**src/rtl/gelato_fetch_scheduler.sv**
```systemverilog
// Round-robin warp fetch scheduler feeding I-Fetch, one outstanding fetch per warp.
// Optional perf counters enabled by GELATO_FETCH_SKD_PERF_EN.
module gelato_fetch_scheduler #(
  parameter int NUM_WARPS   = 8,
  parameter int PC_WIDTH    = 32,
  parameter int SPLIT_WIDTH = 2,
  localparam int WARP_WIDTH = $clog2(NUM_WARPS)
) (
  input  logic                          clk,
  input  logic                          rst_n,
  input  logic                          rdy,
  input  logic [NUM_WARPS-1:0]          warp_active,
  input  logic [NUM_WARPS*PC_WIDTH-1:0] warp_pc,
  input  logic [NUM_WARPS*SPLIT_WIDTH-1:0] warp_split,
  output logic                          fetch_valid,
  output logic [PC_WIDTH-1:0]           fetch_pc,
  output logic [WARP_WIDTH-1:0]         fetch_warp_num,
  output logic [SPLIT_WIDTH-1:0]        fetch_split_table_num,
  input  logic                          fetch_ready,
  input  logic                          fetch_done,
  input  logic [WARP_WIDTH-1:0]         fetch_done_warp,
`ifdef GELATO_FETCH_SKD_PERF_EN
  output logic [31:0]                   perf_issue_cnt,
  output logic [31:0]                   perf_idle_cnt,
`endif
  output logic [NUM_WARPS-1:0]          sched_grant
);

  typedef enum logic [1:0] {
    IDLE = 2'd0,
    REQ  = 2'd1
  } state_t;

  state_t state, state_n;

  logic [WARP_WIDTH-1:0]  rr_ptr;
  logic [NUM_WARPS-1:0]   inflight;
  logic [NUM_WARPS-1:0]   inflight_n;
  logic [NUM_WARPS-1:0]   grant_q;
  logic [NUM_WARPS-1:0]   elig;
  logic [PC_WIDTH-1:0]    pc_arr [NUM_WARPS];
  logic [SPLIT_WIDTH-1:0] split_arr [NUM_WARPS];
  logic [WARP_WIDTH-1:0]  sel_warp;
  logic [WARP_WIDTH-1:0]  idx;
  logic                   sel_found;
  logic                   launch;
  logic                   accept;

  for (genvar i = 0; i < NUM_WARPS; i++) begin : g_unpack
    assign pc_arr[i]    = warp_pc[i*PC_WIDTH +: PC_WIDTH];
    assign split_arr[i] = warp_split[i*SPLIT_WIDTH +: SPLIT_WIDTH];
  end

  assign elig = warp_active & ~inflight;

  // Descending scan so the smallest offset from rr_ptr wins.
  always_comb begin
    sel_found = 1'b0;
    sel_warp  = '0;
    idx       = '0;
    for (int k = NUM_WARPS - 1; k >= 0; k--) begin
      idx = rr_ptr + WARP_WIDTH'(k);
      if (elig[idx]) begin
        sel_found = 1'b1;
        sel_warp  = idx;
      end
    end
  end

  always_comb begin
    state_n = state;
    launch  = 1'b0;
    accept  = 1'b0;
    unique case (state)
      IDLE: begin
        if (rdy && sel_found) begin
          launch  = 1'b1;
          state_n = REQ;
        end
      end
      REQ: begin
        if (rdy && fetch_ready) begin
          accept  = 1'b1;
          state_n = IDLE;
        end
      end
      default: state_n = IDLE;
    endcase
  end

  // Done clears ignore rdy; a same-cycle set takes priority.
  always_comb begin
    inflight_n = inflight;
    if (fetch_done)
      inflight_n[fetch_done_warp] = 1'b0;
    if (accept)
      inflight_n[fetch_warp_num] = 1'b1;
  end

  always_ff @(posedge clk or negedge rst_n) begin
    if (!rst_n) begin
      state                 <= IDLE;
      rr_ptr                <= '0;
      inflight              <= '0;
      grant_q               <= '0;
      fetch_valid           <= 1'b0;
      fetch_pc              <= '0;
      fetch_warp_num        <= '0;
      fetch_split_table_num <= '0;
    end else begin
      state    <= state_n;
      inflight <= inflight_n;
      grant_q  <= accept ? (NUM_WARPS'(1) << fetch_warp_num) : '0;
      if (launch) begin
        fetch_valid           <= 1'b1;
        fetch_pc              <= pc_arr[sel_warp];
        fetch_warp_num        <= sel_warp;
        fetch_split_table_num <= split_arr[sel_warp];
      end
      if (accept) begin
        fetch_valid <= 1'b0;
        rr_ptr      <= fetch_warp_num + WARP_WIDTH'(1);
      end
    end
  end

  assign sched_grant = grant_q & {NUM_WARPS{rdy}};

`ifdef GELATO_FETCH_SKD_PERF_EN
  always_ff @(posedge clk or negedge rst_n) begin
    if (!rst_n) begin
      perf_issue_cnt <= '0;
      perf_idle_cnt  <= '0;
    end else begin
      if (accept && perf_issue_cnt != 32'hFFFF_FFFF)
        perf_issue_cnt <= perf_issue_cnt + 32'd1;
      if (state == IDLE && rdy && !sel_found &&
          perf_idle_cnt != 32'hFFFF_FFFF)
        perf_idle_cnt <= perf_idle_cnt + 32'd1;
    end
  end
`endif

  always @(posedge clk) begin
    if (rst_n) begin
      assert (!(fetch_done && accept &&
                fetch_done_warp == fetch_warp_num))
        else $error("done collides with accept of same warp");
      assert (state == IDLE || state == REQ)
        else $fatal(1, "illegal scheduler state");
    end
  end

endmodule

```
**config.mk**
```make
export PLATFORM = ihp-sg13g2
export DESIGN_NAME = gelato_fetch_scheduler
export DESIGN_NICKNAME = d
export VERILOG_FILES = /design/src/rtl/gelato_fetch_scheduler.sv
export SDC_FILE = /design/constraint.sdc
export NUM_CORES = 1
export LEC_CHECK = 0
export BUFFER_PORTS_ARGS = -buffer_cell sg13g2_buf_2
export CAP_MARGIN = 0
export CORE_MARGIN = 22
export CORE_UTILIZATION = 49
export DETAILED_ROUTE_END_ITERATION = 8
export GPL_TIMING_DRIVEN = 0
export PLACE_DENSITY = 0.94
export SETUP_SLACK_MARGIN = 0.05
export SYNTH_ARGS = -nofsm -noshare
export SYNTH_HDL_FRONTEND = slang
export SYNTH_SLANG_ARGS = --single-unit
```
**constraint.sdc**
```tcl
create_clock -name clk -period 2.3 [get_ports clk]
set_input_delay 0.46 -clock clk [delete_from_list [all_inputs] [get_ports clk]]
set_output_delay 0.46 -clock clk [all_outputs]
set_load 0.01 [all_outputs]
```
==> impl_metrics.yaml, run 1 <==
drt:
  wl_per_cell_um: 47.6
  routed_via_density: 8.02
  wl_metal3_um: 20300
  routedLengthmetal2_um: 22700
  route.final.wire_length_um: 53200
  ant_nets: 0
  remaining_drc_errors: 0
  drt_iter0_markers: 1555
  first_pass_iters: 5
  dr_total_vias: 8965
  dr_wl_metal4_um: 9940
final_layout:
  final_util_pct: 79.8
  final-seq-area_mm2: 0.00285
  drive_above_1_share_pct: 43.7
  final_cells: 1118
  nets: 1402
  nFillCells: 679
  synthToLayoutAreaGrowth_pct: 59.1
  multiInputGateArea_mm2: 0.00682
  antenna_cells: 0
floorplanning:
  core_mm2: 0.0210
  design.die.area_mm2: 0.0364
  initial_core_util_pct: 50.2
  die_w_um: 191
  tapCellCount: 0
  die_y_um: 191
  ios: 334
  fp-row-count: 38
timing:
  setup_viol: 27
  rsz0062_at_grt: "true"
  clock_skew_ns: 0.0108
  fmax_mhz: 412
  slew_headroom_pct: 88.9
  period_needed_ns: 2.43
  whs_ns: 0.300
  drv_fanout: 1
  hold_viol: 0
  period_share_pct: 106
  fin_ws_ns: -0.129
  tightest_slew_ns: 0.279
  fin_setup_tns_ns: -1.54
  report.final.slew_viol_count: 0
yosys:
  ys_ff_latch: 58
  yosys_warnings: 1
  syn_inst: 627
  ys.flop_type: "dfrbpq_1"
  synth.top_cell.area_share_pct: 26.9
  synth.top_cells.by_count: "o21ai_1 (122), a22oi_1 (72), dfrbpq_1 (58)"
  yosysSeqAreaShare_pct: 26.9
  synth_fp_nets: 915
  avgSynthCellArea_um2: 16.8
  synth_most_common_cell: "o21ai_1"
  synth.largest_area_cell: "dfrbpq_1"
  synth_area_mm2: 0.0106
  synthTopCellsByArea: "dfrbpq_1 (27%), mux4_1 (18%), o21ai_1 (10%)"
  ys_types: 37
critical_path:
  critPathMaxFanout: 8
  crit_top_cell: "buf_2"
  path_buf_inv: 7
  cp_top_family: "buffers and inverters"
  end_kind: "flop"
  r2r_end: "fetch_pc[6]$_DFFE_PN0P_"
  cp.required_ns: 2.43
  r2r_slack_ns: -0.13
  crit_type: "reg2reg"
  reg2reg_depth: 16
  startpoint_type: "flop"
  crit_path_cell_trace: "buf_8 > buf_16 > nand2_2 > xnor2_1 > buf_2 > mux2_1 > nand2_1 > nand2_1 > buf_2 > a21oi_1 > mux2_1 > buf_2 > buf_2 > buf_2 > a221oi_1 > o21ai_1"
  cp_num_cells: 16
  r2r-start: "rr_ptr[1]$_DFFE_PN0P_"
  slowest_delay_ns: 0.20
  arrival_ns: 2.56
  cp_slowest_cell: "mux2_1"
global_routing:
  grt_overflow: 0
  antenna_found_initial: 0
  grt_pass1_vias: 7410
  grt_max_degree: 17
  track_usage_pct: 15.5
  grt_pass1_wl_um: 61800
placed_design:
  dp.cells: 1031
  numPortBuffers: 333
  dpl.hpwl_um: 35300
  place.gp.congestion: 0.639
clocking:
  clk_pin_slew_ns: 0.03
  hold_buffers: 0
  worstSkewPairLatency_ns: 0.30
  clock-sinks: 58
  htree_levels: 4
  cts_tree: "built"
  root_buffer: "buf_8"
  cts-buffers-inserted: 17
  cts.path.max_buffers: 2
min_path:
  hold_end: "fetch_valid$_DFFE_PN0P_"
  hp-start: "fetch_valid$_DFFE_PN0P_"
  hold_depth: 2
  hp-class: "reg2reg"
run:
  drv_cap: 0
status:
  status: "complete, but fails checks"
  violations: "fanout limit, setup timing"
-- metal layers --
metal	vias up	track usage (%)	share of wire, %
Metal5	-	0	0.58
Metal4	57	2.41	19
Metal3	1190	22.7	38
Metal2	4165	39.2	43
Metal1	3553	-	-
-- how the worst max path moves through the flow --
| stage | start | endpoint | slack, ns |
|---|---|---|---|
| floorplan | warp_active[3] | fetch_pc[18]$_DFFE_PN0P_ | 0.24 |
| global placement | warp_active[2] | fetch_pc[24]$_DFFE_PN0P_ | -0.16 |
| detailed placement | warp_active[3] | fetch_pc[20]$_DFFE_PN0P_ | -1.13 |
| CTS | inflight[6]$_DFF_PN0_ | fetch_pc[20]$_DFFE_PN0P_ | 0.04 |
| global route | rr_ptr[1]$_DFFE_PN0P_ | fetch_pc[31]$_DFFE_PN0P_ | -0.20 |
| finish | rr_ptr[1]$_DFFE_PN0P_ | fetch_pc[6]$_DFFE_PN0P_ | -0.13 |
-- flip-flops by register name (all words and copies together) (netlist names) --
name	cells
state	1
fetch_pc	32
fetch_warp_num	3
inflight	8
rr_ptr	3
fetch_split_table_num	2
fetch_valid	1
grant_q	8
-- cells by family after synthesis --
logic type             share of synthesized area, %
AO/OA/AOI/OAI                                  25.3
AND/OR/NAND/NOR                                10.6
multiplexers                                   27.7
buffers and inverters                          8.79
flip-flops                                     26.9
XOR/XNOR                                      0.688
-- through the flow --
| step | instance area (um2) | worst slack (ns) |
|---|---|---|
| 2_1_floorplan | 10600 | 0.237 |
| 3_3_place_gp | 13600 | -0.159 |
| 3_5_place_dp | 14100 | -1.13 |
| 4_1_cts | 15400 | 0.0402 |
| 5_1_grt | 16800 | -0.205 |
| 6_report | 16800 | -0.129 |
-- area by class of cell --
cell class | count | area share, %
timing repair buffer | 471 | 30.8
sequential | 58 | 17.0
buffer | 75 | 6.53
inverter | 4 | 0.454
clock buffer | 17 | 4.46
clock inverter | 6 | 0.195
multi-input combinational | 487 | 40.6
-- timing repair --
action	CTS	global route
endpoints found under the setup margin	37	36
pin swaps	10	32
resized for setup	87	101
setup buffers	9	59
-- layout by cell type (no fill, tap or decap), drive strengths merged, types with 4 or more instances in the layout --
| cell type | instances |
|---|---|
| buf | 563 |
| o21ai | 122 |
| a22oi | 72 |
| dfrbpq | 58 |
| mux2 | 56 |
| mux4 | 50 |
| a221oi | 38 |
| nand2 | 24 |
| nand2b | 21 |
| nor2 | 19 |
| a21oi | 17 |
| and2 | 13 |
| nor2b | 11 |
| inv | 10 |
| nand3 | 8 |
| nor3 | 8 |
| a21o | 6 |
| or2 | 5 |
| nand4 | 4 |
| or4 | 4 |
-- worst min-delay path: stages, from the launching register on --
cell      delay (ns)
dfrbpq_1        0.18
nand2_1         0.04
nand2_1         0.05
Power of run 1 is not shown: default switching activity piles up to over one toggle a cycle in this logic, so the estimate is an artifact.
==> run 2, diff against run 1 <==
- ABC_AREA: unset -> 0
- CORE_ASPECT_RATIO: unset -> 1.4
==> impl_metrics.yaml, run 2 (synthesis results as in run 1) <==
critical_path:
  critPathMaxFanout: 6
  cp_slowest_cell: "mux4_1"
  r2r-start: "inflight[7]$_DFF_PN0_"
  arrival_ns: 2.65
  startpoint_type: "input pin"
  crit_type: "in2reg"
  path_buf_inv: 5
  cp.required_ns: 2.42
  end_kind: "flop"
  r2r_end: "fetch_pc[16]$_DFFE_PN0P_"
  slowest_delay_ns: 0.32
  crit_path_cell_trace: "buf_2 > nor2b_2 > mux4_1 > a21oi_2 > a21o_2 > a221oi_1 > buf_2 > a221oi_1 > buf_4 > buf_8 > buf_16 > mux2_1 > o21ai_1 > o21ai_1"
  r2r_slack_ns: -0.21
  cp_top_family: "compound AO/OA/AOI/OAI gates"
  reg2reg_depth: 14
final_layout:
  synthToLayoutAreaGrowth_pct: 60.9
  largest_register_ffs: 32
  antenna_cells: 0
  final_cell_mix: "buf_2 (365), o21ai_1 (122), buf_1 (96)"
  top_regs: "fetch_pc x32, grant_q x8, inflight x8"
  nFillCells: 592
  final_cells: 1124
  drive_above_1_share_pct: 45.4
  top_register: "fetch_pc"
  multiInputGateArea_mm2: 0.00683
  design_area_mm2: 0.0170
  final-seq-area_mm2: 0.00286
  nets: 1408
  final_common_cell: "buf_2"
timing:
  period_needed_ns: 2.53
  tightest_slew_ns: 0.374
  drv_fanout: 1
  fin_setup_tns_ns: -3.97
  setup_viol: 34
  period_share_pct: 110
  slew_headroom_pct: 85.1
  rsz0062_at_grt: "true"
  report.final.slew_viol_count: 0
  hold_viol: 0
  fin_ws_ns: -0.231
  clock_skew_ns: 0.00878
  whs_ns: 0.327
  fmax_mhz: 395
drt:
  ant_nets: 0
  dr_total_vias: 10288
  wl_per_cell_um: 58.2
  routed_via_density: 9.15
  remaining_drc_errors: 0
  route.final.wire_length_um: 65400
  first_pass_iters: 5
  drt_iter0_markers: 2083
  routedLengthmetal2_um: 23400
  top_layer_used: "Metal5"
  dr_wl_metal4_um: 17900
  wl_metal3_um: 22500
clocking:
  clock-sinks: 58
  htree_levels: 4
  clk_pin_slew_ns: 0.03
  hold_buffers: 0
  root_buffer: "buf_8"
  cts_tree: "built"
  cts.path.max_buffers: 2
  cts-buffers-inserted: 17
  worstSkewPairLatency_ns: 0.31
placed_design:
  dpl.hpwl_um: 38100
  place_area_mm2: 0.0141
  place.gp.congestion: 0.664
  numPortBuffers: 333
  dp.cells: 1031
min_path:
  hold_depth: 2
  hold_end: "inflight[4]$_DFF_PN0_"
  hp-start: "inflight[4]$_DFF_PN0_"
  hp-class: "reg2reg"
floorplanning:
  ios: 334
  die_y_um: 218
  design.die.area_mm2: 0.0366
  tapCellCount: 0
  die_w_um: 168
  core_mm2: 0.0211
  fp-row-count: 45
  initial_core_util_pct: 50.1
global_routing:
  antenna_found_initial: 0
  track_usage_pct: 20.0
  grt_max_degree: 17
  grt_pass1_wl_um: 76900
  grt_pass1_vias: 8594
  grt_overflow: 0
status:
  status: "complete, but fails checks"
  violations: "fanout limit, setup timing"
run:
  drv_cap: 0
[run 2: what timing repair did]
| action | CTS | global route |
|---|---|---|
| setup buffers | 26 | 47 |
| resized for setup | 127 | 95 |
| setup endpoints to repair | 37 | 36 |
| pin swaps | 21 | 44 |
[run 2: per-layer routing]
metal	vias up	track usage [%]
Metal4	274	9.78
Metal2	4652	47.7
Metal3	1793	26.0
Metal1	3569	-
Metal5	-	0.125
[run 2: how the worst max path moves through the flow]
stage / start / endpoint / slack (ns) / cells after the start
floorplan: warp_active[3] / fetch_pc[18]$_DFFE_PN0P_ / 0.24 / 14
global placement: warp_active[2] / fetch_pc[29]$_DFFE_PN0P_ / -0.13 / 14
detailed placement: warp_active[3] / fetch_pc[23]$_DFFE_PN0P_ / -1.11 / 18
CTS: rr_ptr[2]$_DFFE_PN0P_ / fetch_pc[24]$_DFFE_PN0P_ / 0.03 / 19
global route: inflight[7]$_DFF_PN0_ / fetch_pc[24]$_DFFE_PN0P_ / -0.24 / 16
finish: warp_active[1] / fetch_pc[16]$_DFFE_PN0P_ / -0.23 / 14
[run 2: final cells by class]
type	instances	share of cell area, %
multi-input cells	487	40.2
inverters	4	0.406
clock inverters	6	0.192
flip-flops and latches	58	16.8
repair buffers	477	31.3
clock buffers	17	4.41
plain buffers	75	6.63
[run 2: tightest hold or removal path: cells and delay by family, from the launching register on]
| family | cells | cell delay (ns) |
|---|---|---|
| compound gates | 1 | 0.05 |
| flops | 1 | 0.20 |
| simple gates | 1 | 0.05 |
[run 2: per-stage QoR]
step	setup slack, ns	util (%)
2_1_floorplan	0.237	-
3_3_place_gp	-0.130	64.4
3_5_place_dp	-1.11	66.9
4_1_cts	0.0330	75.2
5_1_grt	-0.238	80.6
6_report	-0.231	80.6
Power of run 2 is left out for the same reason.
==> run 3, diff against run 2 <==
- CORE_UTILIZATION: 49 -> 30
- PLACE_DENSITY: 0.94 -> 0.66
==> impl_metrics.yaml, run 3 (synthesis results as in run 1) <==
status:
  status: "complete, but fails checks"
  violations: "fanout limit"
global_routing:
  track_usage_pct: 10.4
  grt_max_degree: 17
  grt_overflow: 0
  antenna_found_initial: 0
  grt_pass1_wl_um: 60400
  grt_pass1_vias: 7342
placed_design:
  place.gp.congestion: 0.630
  place_area_mm2: 0.0141
  numPortBuffers: 333
  dp.cells: 1033
  dpl.hpwl_um: 36800
drt:
  wl_per_cell_um: 40.7
  routed_via_density: 6.91
  dr_total_vias: 7554
  top_layer_used: "Metal5"
  first_pass_iters: 5
  remaining_drc_errors: 0
  ant_nets: 0
  dr_wl_metal4_um: 3180
  route.final.wire_length_um: 44500
  drt_iter0_markers: 573
  wl_metal3_um: 18300
  routedLengthmetal2_um: 23000
clocking:
  clk_pin_slew_ns: 0.03
  root_buffer: "buf_8"
  worstSkewPairLatency_ns: 0.30
  cts-buffers-inserted: 17
  htree_levels: 4
  cts_tree: "built"
  cts.path.max_buffers: 2
  clock-sinks: 58
timing:
  slew_headroom_pct: 87.6
  period_needed_ns: 2.21
  drv_fanout: 1
  period_share_pct: 96.2
  fmax_mhz: 452
  report.final.slew_viol_count: 0
  tightest_slew_ns: 0.311
  clock_skew_ns: 0.00715
  rsz0062_at_grt: "true"
  hold_viol: 0
  setup_viol: 0
min_path:
  hold_depth: 2
  hp-class: "reg2reg"
final_layout:
  drive_above_1_share_pct: 44.5
  final_cell_mix: "buf_2 (372), o21ai_1 (122), buf_1 (81)"
  nets: 1377
  final_cells: 1093
  synthToLayoutAreaGrowth_pct: 53.6
  largest_register_ffs: 32
  antenna_cells: 0
  final_common_cell: "buf_2"
  top_register: "fetch_pc"
  design_area_mm2: 0.0162
  top_regs: "fetch_pc x32, grant_q x8, inflight x8"
critical_path:
  crit_type: "reg2reg"
  reg2reg_depth: 16
  startpoint_type: "flop"
  critPathMaxFanout: 8
  r2r_slack_ns: 0.09
  r2r_end: "fetch_pc[3]$_DFFE_PN0P_"
  arrival_ns: 2.39
  end_kind: "flop"
  crit_start: "inflight[5]$_DFF_PN0_"
  cp.required_ns: 2.48
  cp-endpoint: "fetch_pc[3]$_DFFE_PN0P_"
  r2r-start: "inflight[5]$_DFF_PN0_"
floorplanning:
  die_w_um: 203
  core_mm2: 0.0347
  initial_core_util_pct: 30.4
  ios: 334
  design.die.area_mm2: 0.0539
  tapCellCount: 0
  die_y_um: 266
  fp-row-count: 58
run:
  drv_cap: 0
run 3: how the worst min path moves through the flow:
| stage | startpoint | endpoint | slack [ns] |
|---|---|---|---|
| global route | fetch_valid$_DFFE_PN0P_ | fetch_valid$_DFFE_PN0P_ | 0.31 |
| detailed placement | fetch_valid$_DFFE_PN0P_ | fetch_valid$_DFFE_PN0P_ | 0.28 |
| finish | fetch_valid$_DFFE_PN0P_ | fetch_valid$_DFFE_PN0P_ | 0.29 |
| global placement | fetch_valid$_DFFE_PN0P_ | fetch_valid$_DFFE_PN0P_ | 0.28 |
| floorplan | state[0]$_DFFE_PN0P_ | state[0]$_DFFE_PN0P_ | 0.29 |
| CTS | fetch_valid$_DFFE_PN0P_ | fetch_valid$_DFFE_PN0P_ | 0.29 |
run 3: layout make-up:
class	count	area (um2)
fillers	2052	18500
multi-input cells	487	6810
repair buffers	444	4630
flip-flops and latches	58	2850
plain buffers	77	1070
clock buffers	17	749
inverters	4	65.3
clock inverters	6	32.7
run 3: timing repair:
action	CTS	global route
endpoints found under the hold margin	0	0
hold buffers	0	0
setup buffers	17	21
setup endpoints to repair	37	35
resized for setup	94	63
pin swaps	12	16
run 3: worst max-delay path, stage by stage (launching register included):
cell and delay, ns:
dfrbpq_2 0.20, nand2b_2 0.10, buf_2 0.10, buf_4 0.12, mux4_1 0.17, nand3_1 0.17, a21oi_2 0.10, a221oi_1 0.04
buf_2 0.10, a221oi_1 0.14, buf_4 0.18, buf_8 0.10, buf_16 0.07, buf_4 0.09, mux4_1 0.24, a22oi_1 0.11
o21ai_1 0.06
run 3: layer usage:
metal / up-vias / global-route usage [%]
Metal2: 3586 / 27.2
Metal4: 10 / 0.703
Metal5: - / 0
Metal1: 3515 / -
Metal3: 443 / 15.2
run 3: through the flow:
stage	worst slack (ns)	setup TNS, ns	utilization [%]	hold slack, ns
6_report	0.0879	0	46.7	0.293
5_1_grt	-0.0230	-0.0584	46.7	0.305
4_1_cts	0.0397	0	44.8	0.289
3_5_place_dp	-1.19	-30.15	40.6	0.282
3_3_place_gp	-0.255	-4.57	39.1	0.280
2_1_floorplan	0.237	0	-	0.286
Power of run 3 is left out for the same reason.
